## src/rtl/vector_control_recomp_if.sv

```systemverilog
// Buffer RAM port bundle: one read address plus one write port (wren/waddr/wdata).
// The producer side uses the master modport; RAM models use the slave modport.
interface vector_control_recomp_if #(
  parameter int AW     = 6,
  parameter int DATA_W = 32
);
  logic              wren;
  logic [AW-1:0]     waddr;
  logic [AW-1:0]     raddr;
  logic [DATA_W-1:0] wdata;

  modport master (output wren, output waddr, output raddr, output wdata);
  modport slave  (input wren, input waddr, input raddr, input wdata);
endinterface

```

## src/rtl/vector_control_recomp.sv

```systemverilog
// Digit-plane recomposition: per lane sum digit_d << (d*digit_bits), then one conditional
// reduction by p. Optional macro RECOMP_SIGNED_DIGIT_EN selects signed (balanced) digits.
module vector_control_recomp #(
  parameter int         WIDTH               = 3,
  parameter int         E                   = 2,
  parameter int         FSIZE               = 16,
  parameter int         MAX_DIGITS          = 8,
  parameter int         BUFFER_READ_LATENCY = 1,
  parameter int         RD_LAT              = BUFFER_READ_LATENCY + 1,
  parameter logic [3:0] VECTOR_OPERATION_RECOMP = 4'd6,
  localparam int        DW                  = $clog2(MAX_DIGITS)
) (
  input  logic                   clk,
  input  logic                   rst,
  input  logic                   start_vector,
  input  logic [3:0]             operation,
  input  logic [FSIZE-1:0]       p,
  input  logic [5:0]             digit_bits,
  input  logic [DW:0]            num_digits,
  output logic                   vector_working,
  output logic                   vector_done,
  vector_control_recomp_if.master ram_inputs_op1,
  input  logic [E*FSIZE-1:0]     op1,
  vector_control_recomp_if.master ram_inputs_out,
  output logic [1:0]             dbg_state_o
);

`ifdef RECOMP_SIGNED_DIGIT_EN
  localparam int ACC_W = FSIZE + 2;
`else
  localparam int ACC_W = FSIZE + 1;
`endif
  localparam int SH_W = DW + 6;

  typedef enum logic [1:0] {S_IDLE = 2'd0, S_ISSUE = 2'd1, S_DRAIN = 2'd2} state_e;

  typedef struct packed {
    logic             valid;
    logic [DW-1:0]    dig;
    logic             first;
    logic             last;
    logic [WIDTH-1:0] row;
  } tag_t;

  state_e             state_q, state_d;
  logic [WIDTH-1:0]   row_q, row_d;
  logic [DW-1:0]      dig_q, dig_d;
  logic [DW:0]        nd_q, nd_d;
  logic [FSIZE-1:0]   p_q, p_d;
  logic [5:0]         db_q, db_d;
  logic               working_q, working_d;
  logic               done_q, done_d;
  logic               wren_q, wren_d;
  logic [WIDTH-1:0]   waddr_q, waddr_d;
  logic [E*FSIZE-1:0] wdata_q, wdata_d;
  logic [ACC_W-1:0]   acc_q [E];
  logic [ACC_W-1:0]   acc_d [E];
  tag_t               tag_q [RD_LAT];
  tag_t               issue_tag, ret;
  logic               dig_last, row_last;

  assign dig_last = ({1'b0, dig_q} == nd_q - (DW+1)'(1));
  assign row_last = &row_q;

  always_comb begin
    issue_tag       = '0;
    issue_tag.valid = (state_q == S_ISSUE);
    issue_tag.dig   = dig_q;
    issue_tag.first = (dig_q == '0);
    issue_tag.last  = dig_last;
    issue_tag.row   = row_q;
  end

  assign ret = tag_q[RD_LAT-1];

  // Handshake: a start is taken only in IDLE; vector_working is high from the cycle after
  // the start through the final write, and drops in the single cycle vector_done pulses.
  always_comb begin
    state_d   = state_q;
    row_d     = row_q;
    dig_d     = dig_q;
    nd_d      = nd_q;
    p_d       = p_q;
    db_d      = db_q;
    working_d = working_q;
    done_d    = 1'b0;
    case (state_q)
      S_IDLE: begin
        if (start_vector && operation == VECTOR_OPERATION_RECOMP) begin
          if (num_digits == '0) begin
            done_d = 1'b1;
          end else begin
            nd_d      = (num_digits > (DW+1)'(MAX_DIGITS)) ? (DW+1)'(MAX_DIGITS) : num_digits;
            p_d       = p;
            db_d      = digit_bits;
            row_d     = '0;
            dig_d     = '0;
            working_d = 1'b1;
            state_d   = S_ISSUE;
          end
        end
      end
      S_ISSUE: begin
        if (dig_last) begin
          dig_d = '0;
          row_d = row_q + WIDTH'(1);
          if (row_last) state_d = S_DRAIN;
        end else begin
          dig_d = dig_q + DW'(1);
        end
      end
      S_DRAIN: begin
        if (wren_q && (&waddr_q)) begin
          state_d   = S_IDLE;
          working_d = 1'b0;
          done_d    = 1'b1;
        end
      end
      default: state_d = S_IDLE;
    endcase
  end

  always_comb begin
    logic [SH_W-1:0]  sh;
    logic [ACC_W-1:0] ext, term, sum, red, pe;
`ifdef RECOMP_SIGNED_DIGIT_EN
    logic [6:0]       amt;
    logic [ACC_W-1:0] tmp;
    amt = '0;
    tmp = '0;
`endif
    acc_d   = acc_q;
    wren_d  = 1'b0;
    waddr_d = waddr_q;
    wdata_d = wdata_q;
    sh      = SH_W'(ret.dig) * SH_W'(db_q);
    pe      = ACC_W'(p_q);
    ext     = '0;
    term    = '0;
    sum     = '0;
    red     = '0;
    if (ret.valid) begin
      for (int i = 0; i < E; i++) begin
`ifdef RECOMP_SIGNED_DIGIT_EN
        ext = ACC_W'(op1[i*FSIZE +: FSIZE]);
        if (db_q != '0 && {1'b0, db_q} < 7'(ACC_W)) begin
          amt = 7'(ACC_W) - {1'b0, db_q};
          tmp = ext << amt;
          ext = $unsigned($signed(tmp) >>> amt);
        end
`else
        ext = ACC_W'(op1[i*FSIZE +: FSIZE]);
`endif
        term = (sh >= SH_W'(FSIZE)) ? '0 : (ext << sh);
        sum  = (ret.first ? '0 : acc_q[i]) + term;
        acc_d[i] = sum;
`ifdef RECOMP_SIGNED_DIGIT_EN
        if (sum[ACC_W-1])   red = sum + pe;
        else if (sum >= pe) red = sum - pe;
        else                red = sum;
`else
        red = (sum >= pe) ? sum - pe : sum;
`endif
        if (ret.last) wdata_d[i*FSIZE +: FSIZE] = red[FSIZE-1:0];
      end
      if (ret.last) begin
        wren_d  = 1'b1;
        waddr_d = ret.row;
      end
    end
  end

  always_ff @(posedge clk or posedge rst) begin
    if (rst) begin
      state_q   <= S_IDLE;
      row_q     <= '0;
      dig_q     <= '0;
      nd_q      <= '0;
      p_q       <= '0;
      db_q      <= '0;
      working_q <= 1'b0;
      done_q    <= 1'b0;
      wren_q    <= 1'b0;
      waddr_q   <= '0;
      wdata_q   <= '0;
      for (int i = 0; i < E; i++) acc_q[i] <= '0;
      for (int k = 0; k < RD_LAT; k++) tag_q[k] <= '0;
    end else begin
      state_q   <= state_d;
      row_q     <= row_d;
      dig_q     <= dig_d;
      nd_q      <= nd_d;
      p_q       <= p_d;
      db_q      <= db_d;
      working_q <= working_d;
      done_q    <= done_d;
      wren_q    <= wren_d;
      waddr_q   <= waddr_d;
      wdata_q   <= wdata_d;
      for (int i = 0; i < E; i++) acc_q[i] <= acc_d[i];
      tag_q[0] <= issue_tag;
      for (int k = 1; k < RD_LAT; k++) tag_q[k] <= tag_q[k-1];
    end
  end

  assign vector_working       = working_q;
  assign vector_done          = done_q;
  assign dbg_state_o          = state_q;
  assign ram_inputs_op1.raddr = {dig_q, row_q};
  assign ram_inputs_op1.wren  = 1'b0;
  assign ram_inputs_op1.waddr = '0;
  assign ram_inputs_op1.wdata = '0;
  assign ram_inputs_out.wren  = wren_q;
  assign ram_inputs_out.waddr = waddr_q;
  assign ram_inputs_out.wdata = wdata_q;
  assign ram_inputs_out.raddr = '0;

endmodule

```

## src/flat_wrapper.sv

```systemverilog
// flat-port wrapper written by rule: the top's interface ports become plain ports
module vector_control_recomp_flat 
#(
  parameter int         WIDTH               = 3,
  parameter int         E                   = 2,
  parameter int         FSIZE               = 16,
  parameter int         MAX_DIGITS          = 8,
  parameter int         BUFFER_READ_LATENCY = 1,
  parameter int         RD_LAT              = BUFFER_READ_LATENCY + 1,
  parameter logic [3:0] VECTOR_OPERATION_RECOMP = 4'd6,
  localparam int        DW                  = $clog2(MAX_DIGITS)
)
  (clk, rst, start_vector, operation, p, digit_bits, num_digits, vector_working, vector_done, op1, dbg_state_o, ram_inputs_op1_wren, ram_inputs_op1_waddr, ram_inputs_op1_raddr, ram_inputs_op1_wdata, ram_inputs_out_wren, ram_inputs_out_waddr, ram_inputs_out_raddr, ram_inputs_out_wdata);
  vector_control_recomp_if #(.AW((3)+WIDTH), .DATA_W(E*FSIZE)) ram_inputs_op1_i ();
  vector_control_recomp_if #(.AW(WIDTH), .DATA_W(E*FSIZE)) ram_inputs_out_i ();
  input  logic clk;
  input  logic rst;
  input  logic start_vector;
  input  logic [3:0] operation;
  input  logic [FSIZE-1:0] p;
  input  logic [5:0] digit_bits;
  input  logic [DW:0] num_digits;
  output logic vector_working;
  output logic vector_done;
  input  logic [E*FSIZE-1:0] op1;
  output logic [1:0] dbg_state_o;
  output wire logic [$bits(ram_inputs_op1_i.wren)-1:0] ram_inputs_op1_wren;
  output wire logic [$bits(ram_inputs_op1_i.waddr)-1:0] ram_inputs_op1_waddr;
  output wire logic [$bits(ram_inputs_op1_i.raddr)-1:0] ram_inputs_op1_raddr;
  output wire logic [$bits(ram_inputs_op1_i.wdata)-1:0] ram_inputs_op1_wdata;
  output wire logic [$bits(ram_inputs_out_i.wren)-1:0] ram_inputs_out_wren;
  output wire logic [$bits(ram_inputs_out_i.waddr)-1:0] ram_inputs_out_waddr;
  output wire logic [$bits(ram_inputs_out_i.raddr)-1:0] ram_inputs_out_raddr;
  output wire logic [$bits(ram_inputs_out_i.wdata)-1:0] ram_inputs_out_wdata;
  assign ram_inputs_op1_wren = ram_inputs_op1_i.wren;
  assign ram_inputs_op1_waddr = ram_inputs_op1_i.waddr;
  assign ram_inputs_op1_raddr = ram_inputs_op1_i.raddr;
  assign ram_inputs_op1_wdata = ram_inputs_op1_i.wdata;
  assign ram_inputs_out_wren = ram_inputs_out_i.wren;
  assign ram_inputs_out_waddr = ram_inputs_out_i.waddr;
  assign ram_inputs_out_raddr = ram_inputs_out_i.raddr;
  assign ram_inputs_out_wdata = ram_inputs_out_i.wdata;
  vector_control_recomp #(.WIDTH(WIDTH), .E(E), .FSIZE(FSIZE), .MAX_DIGITS(MAX_DIGITS), .BUFFER_READ_LATENCY(BUFFER_READ_LATENCY), .RD_LAT(RD_LAT), .VECTOR_OPERATION_RECOMP(VECTOR_OPERATION_RECOMP)) u_core (.clk(clk), .rst(rst), .start_vector(start_vector), .operation(operation), .p(p), .digit_bits(digit_bits), .num_digits(num_digits), .vector_working(vector_working), .vector_done(vector_done), .ram_inputs_op1(ram_inputs_op1_i), .op1(op1), .ram_inputs_out(ram_inputs_out_i), .dbg_state_o(dbg_state_o));
endmodule
```

## config.mk

```make
export PLATFORM = ihp-sg13g2
export DESIGN_NAME = vector_control_recomp_flat
export DESIGN_NICKNAME = d
export VERILOG_FILES = /design/src/rtl/vector_control_recomp_if.sv /design/src/rtl/vector_control_recomp.sv /design/src/flat_wrapper.sv
export SDC_FILE = /design/constraint.sdc
export NUM_CORES = 1
export LEC_CHECK = 0
export BUFFER_PORTS_ARGS = -buffer_cell sg13g2_buf_2
export CAP_MARGIN = 20
export CORE_MARGIN = 25
export CORE_UTILIZATION = 40
export CTS_CLUSTER_DIAMETER = 50
export DETAILED_ROUTE_END_ITERATION = 6
export HOLD_SLACK_MARGIN = 0.1
export PLACE_DENSITY = 0.66
export SYNTH_ARGS = -nofsm -noshare
export SYNTH_HDL_FRONTEND = slang
export SYNTH_SLANG_ARGS = --single-unit
export TNS_END_PERCENT = 5
```

## constraint.sdc

```tcl
create_clock -name clk -period 5 [get_ports clk]
set_input_delay 0.5 -clock clk [delete_from_list [all_inputs] [get_ports clk]]
set_output_delay 0.5 -clock clk [all_outputs]
set_load 0.02 [all_outputs]
```

==> impl_metrics.ini, run 1 <==
[setup_path]
slowest_stage = or4_1
crit_arrival_ps = 4970
cpLargestDelayFamily = compound AO/OA/AOI/OAI gates
cp_max_fo = 8
critical_path_required_ps = 5260
crit_start = u_core.ret[5]
slowest_delay_ps = 260
r2r-start = u_core.ret[5]
critPathBufInv = 8
crit_path_end_kind = register
start_kind = register
path_class = reg -> reg

[sta]
fmax_mhz = 212
hold_viol_final = 0
report.final.slew_viol_count = 0
finClkSkew_ps = 7.39
worstMarginPinSlew_ps = 585
max_slew_margin_pct = 76.7
finalCritPeriodShare_pct = 94.3
fin_crit_ps = 4710
rsz0062_at_grt = yes
setup_viol = 0
timing.hold.ws_ps = 188
drv_fanout = 1

[drt]
antenna_left = 0
firstDrtPassIters = 5
wl_per_cell_um = 29.6
drc = 0
drt_iter0_drc = 1178
drt-vias-per-instance = 6.87
dr_total_vias = 13600
postRouteWirelength_um = 58500

[synth]
synth.distinct_cells = 43
yosys.area_share.simple_pct = 28.8
syn_inst = 1854
synth_compound_area_share_pct = 17.4
synth_mux_area_share_pct = 8.39
ys_ff_latch = 124
netlist_area_um2 = 24800
synth_comb_area_leader = simple AND/OR/NAND/NOR gates
ys_seq_area_share_pct = 24.5
yosysWarnings = 1
syn_avg_cell_area_um2 = 13.4
synth_ff_type = dfrbpq_1
synth-xor-area-share_pct = 6.02

[grt]
grt_max_degree = 17
grt_usage_pct = 8.35
antenna_found_initial = 0
grt_pass1_wl_um = 89200
grt_pass1_vias = 12900
overflow = 0

[worst_hold_path]
hp-start = u_core.tag_q[10]
holdCritPathClass = reg -> reg

[finish]
drive_gt1_share_pct = 12.8
area_delta_synth_final_pct = 4.58
stdcell_count = 1978
final_common_cell = buf_1
multi_input_comb_area_um2 = 15100
antenna_cells = 0
nets = 2041
fill_cells = 3847
final_cell_mix = buf_1 (186), nand2_1 (165), nor2_1 (143), o21ai_1 (143), buf_2 (130)
register_area_um2 = 6070

[clock_tree]
cts_max_level = 5
holdBufCountCts = 0
cts_root_buffer = buf_8
clkSinkCount = 124
cts.clk_slew.worst_paths_ps = 30
cts_made_buffers = 49
clk_latency_ps = 370
cts_tree = done
max-clock-path-buffers = 3

[job]
max-cap-violations = 0

[die]
die_w_um = 299
start_util_pct = 40.7
coreArea_um2 = 61100
die_h_um = 299
taps = 0
die_area_um2 = 89500
io_pins = 153
rows = 65

[power_and_ir_drop]
combPwrFrac_pct = 54.2
switching_share_pct = 42.2
power.switching_w = 0.00302
power.share.sequential_pct = 27.0
power_density_nw_per_um2 = 275
clock_power_share_pct = 18.8
worst_ir_drop_vdd_v = 0.00414
p_int_w = 0.00413
leakagePower_nw = 2320

[run_status]
status = finished, violations left
violations = max-fanout violations

[placed_design]
dp_hpwl_um = 47700
dp.cells = 1883
port_buffers = 110
gp_congestion = 0.539
==> power by group through the flow <==
stage,Clock [W],Combinational (W),Sequential (W)
CTS,0.00136,0.00372,0.00193
floorplan,0,0.00339,0.00189
global route,0.00141,0.00425,0.00196
finish,0.00134,0.00388,0.00193
detailed placement,0,0.00371,0.00194
global placement,0,0.00360,0.00194
==> final timing paths <==
check | endpoint | slack, ps | depth (start not counted)
worst max-delay path | u_core.ram_inputs_out.wdata[7] | 290 | 29
worst max register to register | u_core.ram_inputs_out.wdata[7] | 290 | 29
worst min register to register | u_core.ret[1] | 190 | 0
min in group asynchronous | u_core.ram_inputs_out.wdata[1] | 470 | 2
max in group asynchronous | u_core.p_q[10] | 3490 | 6
worst min-delay path | u_core.ret[1] | 190 | 0
==> logic make-up (layout without fill, tap and decap cells) <==
logic type | after synthesis | in the layout
xor gates and xnor gates | 103 | 103
buffers and inverters | 359 | 442
muxes | 96 | 96
and+or+nand+nor | 763 | 763
DFF | 124 | 124
AOI/OAI and AO/OA | 408 | 408
other | 1 | 42
==> through the flow <==
step           power [W]  cell area [um^2]  setup WS, ps  utilization [%]  setup TNS, ps
3_5_place_dp     0.00565             24100          63.2             39.4              0
2_1_floorplan    0.00529             25100           930                -              0
3_3_place_gp     0.00554             24100           257             39.4              0
6_report         0.00715             26000           285             42.5              0
5_1_grt          0.00762             26000         -62.9             42.5           -289
4_1_cts          0.00701             25600          75.0             41.9              0
==> cells in the mapped netlist (all sizes together), types with 9 or more instances <==
| master | instances | share of area, % |
|---|---|---|
| and2 | 63 | 2.3 |
| nor2b | 26 | 0.95 |
| or4 | 24 | 1.4 |
| nand4 | 41 | 1.8 |
| xnor2 | 80 | 4.7 |
| nor4 | 37 | 2.5 |
| xor2 | 23 | 1.3 |
| and4 | 9 | 0.53 |
| o21ai | 143 | 5.2 |
| or2 | 18 | 0.66 |
| nor2 | 145 | 4.3 |
| dfrbpq | 124 | 24 |
| and3 | 20 | 1.0 |
| nor3 | 69 | 2.7 |
| nand3b | 13 | 0.66 |
| a221oi | 57 | 3.3 |
| a21o | 47 | 2.4 |
| nand2 | 184 | 5.6 |
| inv | 66 | 1.5 |
| nand2b | 18 | 0.66 |
| mux2 | 79 | 5.8 |
| mux4 | 17 | 2.6 |
| buf | 291 | 13 |
| a21oi | 111 | 4.3 |
| a22oi | 50 | 2.2 |
| or3 | 12 | 0.63 |
| nand3 | 84 | 3.1 |
==> flip-flops by register name, summed over array words and instances, names as in the netlist <==
signal and cells:
u_core.acc_q 34, u_core.ram_inputs_out.wdata 32, u_core.p_q 16, u_core.ret 9, u_core.tag_q 9, u_core.db_q 6
u_core.nd_q 4, u_core.dig_q 3, u_core.ram_inputs_out.waddr 3, u_core.row_q 3, u_core.dbg_state_o 2, u_core.ram_inputs_out.wren 1
u_core.vector_done 1, u_core.vector_working 1
==> cell type report <==
cell class,instances,area share [%]
Multi-Input combinational cell,1370,58.0
Sequential cell,124,23.4
Timing Repair Buffer,323,10.2
Clock buffer,49,5.79
Inverter,66,1.41
Tie cell,42,1.17
Clock inverter,4,0.0838
==> routing by layer <==
layer | track usage (%) | vias to the layer above | wire (um)
Metal4 | 0.206 | 17 | 2920
Metal3 | 12.8 | 509 | 24800
Metal2 | 21.2 | 6337 | 30700
Metal5 | 0 | - | 67
Metal1 | - | 6729 | -
==> repair_timing <==
item / 4_1_cts / 5_1_grt
setup buffers: 0 / 42
setup endpoints to repair: 0 / 30
gates resized for setup: 0 / 7
Note: power is estimated with default switching activity, not from simulation.
==> run 2, diff against run 1 <==
- RECOVER_POWER: unset -> 50
==> run 2 against run 1 <==
  * The flow still finishes with violations (max-fanout violations)
  * Clock power hardly changed
  * Clock skew hardly changed
  * Sequential power is essentially flat
  * Maximum frequency grew 0.58%
  * Design area shrank 0.22%
  * Setup slack gained 27 ps
  * Final cell count did not move
  * Non-clock buffer count is the same
  * Global-route usage stayed put
  * Critical path type unchanged
  * Largest power group unchanged
  * Via count about the same
  * Routed wire length about the same
==> impl_metrics.ini, run 2 (synthesis results as in run 1) <==
[run_status]
status = finished, violations left
violations = max-fanout violations

[grt]
use_metal3_pct = 12.8
grt-busiest-layer = Metal2
antenna_found_initial = 0
metal2_usage_pct = 21.2
grtUsagemetal4_pct = 0.206
grt_max_degree = 17
grt_pass1_vias = 12900
grt_usage_pct = 8.35
grt_pass1_wl_um = 89200
overflow = 0

[drt]
drt-vias-per-instance = 6.87
wl_metal2_um = 30600
postRouteWirelength_um = 58400
wl_metal3_um = 24900
wl_metal4_um = 2940
drc = 0
wl_per_cell_um = 29.5
drt_iter0_drc = 1082
antenna_left = 0
firstDrtPassIters = 5
dr_total_vias = 13600

[die]
die_h_um = 299
rows = 65
die_w_um = 299
die_area_um2 = 89500
coreArea_um2 = 61100
start_util_pct = 40.7
taps = 0
io_pins = 153

[finish]
fill_cells = 3863
area_delta_synth_final_pct = 4.35
nets = 2041
drive_gt1_share_pct = 11.2
antenna_cells = 0
design_area_um2 = 25900
fin_util_pct = 42.4
final_cell_mix = buf_1 (217), nand2_1 (165), nor2_1 (143), o21ai_1 (143), dfrbpq_1 (124)
largest_reg_flops = 34
largest_register = u_core.acc_q
final_common_cell = buf_1

[setup_path]
crit_arrival_ps = 4930
path_class = reg -> reg
r2r_slack_ps = 310
cpLargestDelayFamily = compound AO/OA/AOI/OAI gates
critPathBufInv = 8
cp_max_fo = 8
reg2reg_depth = 28
slowest_delay_ps = 250
start_kind = register
r2r-end = u_core.ram_inputs_out.wdata[18]
crit_top_cell = buf_1
critical_path_required_ps = 5250
crit_path_end_kind = register
r2r-start = u_core.ret[6]
slowest_stage = dfrbpq_1

[sta]
setup_viol = 0
finClkSkew_ps = 7.49
report.final.slew_viol_count = 0
finalCritPeriodShare_pct = 93.8
timing.hold.ws_ps = 188
worstMarginPinSlew_ps = 583
drv_fanout = 1
hold_viol_final = 0
rsz0062_at_grt = yes
fin_crit_ps = 4690
max_slew_margin_pct = 76.7
fmax_mhz = 213

[power_and_ir_drop]
power_density_nw_per_um2 = 275
total_power_w = 0.00713
worst_ir_drop_vdd_v = 0.00411
leakagePower_nw = 2320

[clock_tree]
cts_max_level = 5
clk_latency_ps = 370
cts.clk_slew.worst_paths_ps = 20
max-clock-path-buffers = 3
clkSinkCount = 124
cts_tree = done
cts_made_buffers = 49
cts_root_buffer = buf_8

[placed_design]
gp_congestion = 0.539
dp_hpwl_um = 47700
placed_area_um2 = 24100
port_buffers = 110

[worst_hold_path]
holdCritPathClass = reg -> reg
whs_endpoint = u_core.ret[1]
hold_path_depth = 0
hp-start = u_core.tag_q[10]

[job]
max-cap-violations = 0
==> run 2: cell count changes in the layout (fill, tap and decap cells not counted) <==
cell and delta:
buf_1 +31, buf_2 -31
==> run 2: what timing repair did <==
item	in CTS	in global routing
setup buffers	0	42
setup endpoints to repair	0	30
hold buffers	0	0
resized for setup	0	7
==> run 2: report_power, final <==
group | switching [W] | internal, W | total [W]
logic | 0.00244 | 0.00142 | 0.00386
registers | 0.000183 | 0.00175 | 0.00193
clock network | 0.000394 | 0.000950 | 0.00135
total | 0.00301 | 0.00412 | 0.00713
==> run 2: metrics by stage <==
step	worst slack [ps]	setup TNS, ps	cells
6_report	312	0	1978
5_1_grt	-62.9	-289	1978
4_1_cts	75.0	0	1936
3_5_place_dp	63.2	0	1883
3_3_place_gp	257	0	1883
2_1_floorplan	930	0	1895
==> run 2: worst max path at each step <==
| stage | from | end | slack, ps | cells after the start |
|---|---|---|---|---|
| floorplan | op1[0] | u_core.ram_inputs_out.wdata[1] | 930 | 32 |
| global placement | op1[0] | u_core.ram_inputs_out.wdata[4] | 260 | 25 |
| detailed placement | u_core.ret[6] | u_core.ram_inputs_out.wdata[18] | 60 | 26 |
| CTS | u_core.ret[6] | u_core.ram_inputs_out.wdata[18] | 70 | 26 |
| global route | u_core.ret[5] | u_core.ram_inputs_out.wdata[5] | -60 | 29 |
| finish | u_core.ret[6] | u_core.ram_inputs_out.wdata[18] | 310 | 28 |
==> run 2: worst register-to-register path, delay by kind of cell, from the launching register on <==
family / cells / stage delay (ps)
XOR/XNOR: 2 / 310
AND/OR/NAND/NOR: 6 / 680
buffers and inverters: 8 / 1370
flip-flops: 1 / 250
AO/OA/AOI/OAI: 9 / 1400
multiplexers: 3 / 550
==> run 2: cell type report <==
class                           count  area [um^2]  area share [%]
Clock inverter                      4         21.8          0.0840
Timing Repair Buffer              323         2580            9.97
Tie cell                           42          305            1.18
Multi-Input combinational cell   1370        15100            58.1
Inverter                           66          367            1.41
Sequential cell                   124         6070            23.4
Clock buffer                       49         1500            5.80
==> run 2: layer usage <==
metal	vias up	part of all wire (%)
Metal2	6342	52
Metal4	6	5.0
Metal1	6724	-
Metal3	521	43
Metal5	-	0.039
==> run 3, diff against run 2 <==
- PLACE_DENSITY: 0.66 -> 0.68
- clock period: 5 -> 3.8 ns (I/O delays scaled with it)
==> run 3 against run 2 <==
  * The flow finishes with violations (max-fanout violations, negative setup slack)
  * Final cell count grew 21%
  * Die area is the same
  * Via count grew 11%
  * Routed wire length grew 8.1%
  * Count of clock-buffer cells in the layout is the same
  * Critical path depth grew 1
  * Critical endpoint is now u_core.ram_inputs_out.wdata[1]
  * Largest cell class unchanged
  * Largest power group unchanged
==> impl_metrics.ini, run 3 (synthesis results as in run 1) <==
[drt]
postRouteWirelength_um = 63100
wl_per_cell_um = 26.4
drt-vias-per-instance = 6.33
firstDrtPassIters = 5
dr_total_vias = 15200
drc = 0
antenna_left = 0
drt_iter0_drc = 1106

[finish]
drive_gt1_share_pct = 14.0
largest_register = u_core.acc_q
antenna_cells = 0
stdcell_count = 2394
register_area_um2 = 6090
largest_reg_flops = 34
fill_cells = 3667
final_common_cell = buf_1
area_delta_synth_final_pct = 19.6
nets = 2457
final_cell_mix = buf_1 (543), nand2_1 (164), buf_2 (148), o21ai_1 (143), nor2_1 (141)
multi_input_comb_area_um2 = 15100

[setup_path]
critPathBufInv = 8
crit_top_cell = buf_1
crit_path_end_kind = register
cpLargestDelayFamily = compound AO/OA/AOI/OAI gates
cp_max_fo = 8
start_kind = register
slowest_stage = a221oi_1
r2r_slack_ps = -380
critical_path_required_ps = 4040
slowest_delay_ps = 270
crit_arrival_ps = 4420
path_class = reg -> reg

[grt]
grt_max_degree = 17
grt_pass1_wl_um = 96800
grt_usage_pct = 9.02
overflow = 0
antenna_found_initial = 0
grt_pass1_vias = 14400

[clock_tree]
clkSinkCount = 124
cts_made_buffers = 49
max-clock-path-buffers = 3
cts_tree = done
cts_root_buffer = buf_8
clk_latency_ps = 380
cts_max_level = 5
cts.clk_slew.worst_paths_ps = 30

[power_and_ir_drop]
power_density_nw_per_um2 = 365
p_int_w = 0.00649
clock_power_share_pct = 16.3
combPwrFrac_pct = 60.1
switching_share_pct = 40.1
power.share.sequential_pct = 23.6
leakagePower_nw = 2130
power.switching_w = 0.00435
worst_ir_drop_vdd_v = 0.0133

[worst_hold_path]
holdCritPathClass = in -> reg

[die]
coreArea_um2 = 61100
die_h_um = 299
io_pins = 153
die_area_um2 = 89500
start_util_pct = 40.7
taps = 0
rows = 65
die_w_um = 299

[sta]
finClkSkew_ps = 11.8
fin_ws_ps = -378
max_slew_margin_pct = 87.3
fin_setup_tns_ps = -9830
setup_viol = 32
hold_viol_final = 0
finalCritPeriodShare_pct = 110
rsz0062_at_grt = yes
drv_fanout = 1
report.final.slew_viol_count = 0
worstMarginPinSlew_ps = 320
fin_crit_ps = 4180
fmax_mhz = 239

[placed_design]
gp_congestion = 0.533
dp.cells = 2258
port_buffers = 110
place_worst_setup_slack_ps = -544
dp_hpwl_um = 52200

[job]
max-cap-violations = 0

[run_status]
status = finished, violations left
violations = max-fanout violations, negative setup slack
## run 3: cell type report
type / instances / share of cell area, %
multi-input combinational: 1370 / 51.0
timing repair buffer: 739 / 21.2
sequential: 124 / 20.5
clock buffer: 49 / 5.06
inverter: 66 / 1.24
tie: 42 / 1.03
clock inverter: 4 / 0.0733
## run 3: repair_timing
item                                    CTS  global route
setup buffers                            47            37
hold buffers                              0             0
gates resized for setup                  35            32
endpoints found under the setup margin   32            32
pin swaps                                40            59
## run 3: final timing paths
path / startpoint / to / depth (start not counted)
worst max-delay path: u_core.ret[5] / u_core.ram_inputs_out.wdata[1] / 29
worst min-delay path: p[6] / u_core.p_q[6] / 3
worst max register to register: u_core.ret[5] / u_core.ram_inputs_out.wdata[1] / 29
worst min register to register: u_core.tag_q[11] / u_core.ret[2] / 0
max in group asynchronous: rst / u_core.acc_q[29] / 6
min in group asynchronous: rst / u_core.vector_working / 2
## run 3: power groups by stage
| stage | combinational [W] | sequential, W | clock, W |
|---|---|---|---|
| final | 0.00651 | 0.00256 | 0.00177 |
| after global placement | 0.00588 | 0.00256 | 0 |
| after floorplan | 0.00447 | 0.00249 | 0 |
| after CTS | 0.00633 | 0.00256 | 0.00178 |
| after global routing | 0.00707 | 0.00259 | 0.00186 |
| after detailed placement | 0.00607 | 0.00257 | 0 |
## run 3: worst register-to-register path, delay by kind of cell, from the launching register on
kind            cells  stage delay (ps)
flops               1              220
buf+inv             8              840
compound gates      8             1180
xor+xnor            4              620
mux                 1              150
simple gates        8             1020
## run 3: stage by stage
step | total power [W] | hold slack, ps | cell area, um^2 | util [%]
after CTS | 0.0107 | 146 | 29300 | 48.0
after global routing | 0.0115 | 136 | 29700 | 48.6
final | 0.0108 | 179 | 29700 | 48.6
after detailed placement | 0.00863 | 184 | 27300 | 44.7
after floorplan | 0.00696 | 184 | 25100 | -
after global placement | 0.00844 | 185 | 27300 | 44.7
## run 3: routing by layer
layer	GRT usage (%)	vias to the layer above	routed length, um
Metal5	0	-	84
Metal3	13.1	680	25500
Metal4	0.321	12	4170
Metal1	-	7574	-
Metal2	23.8	6890	33400
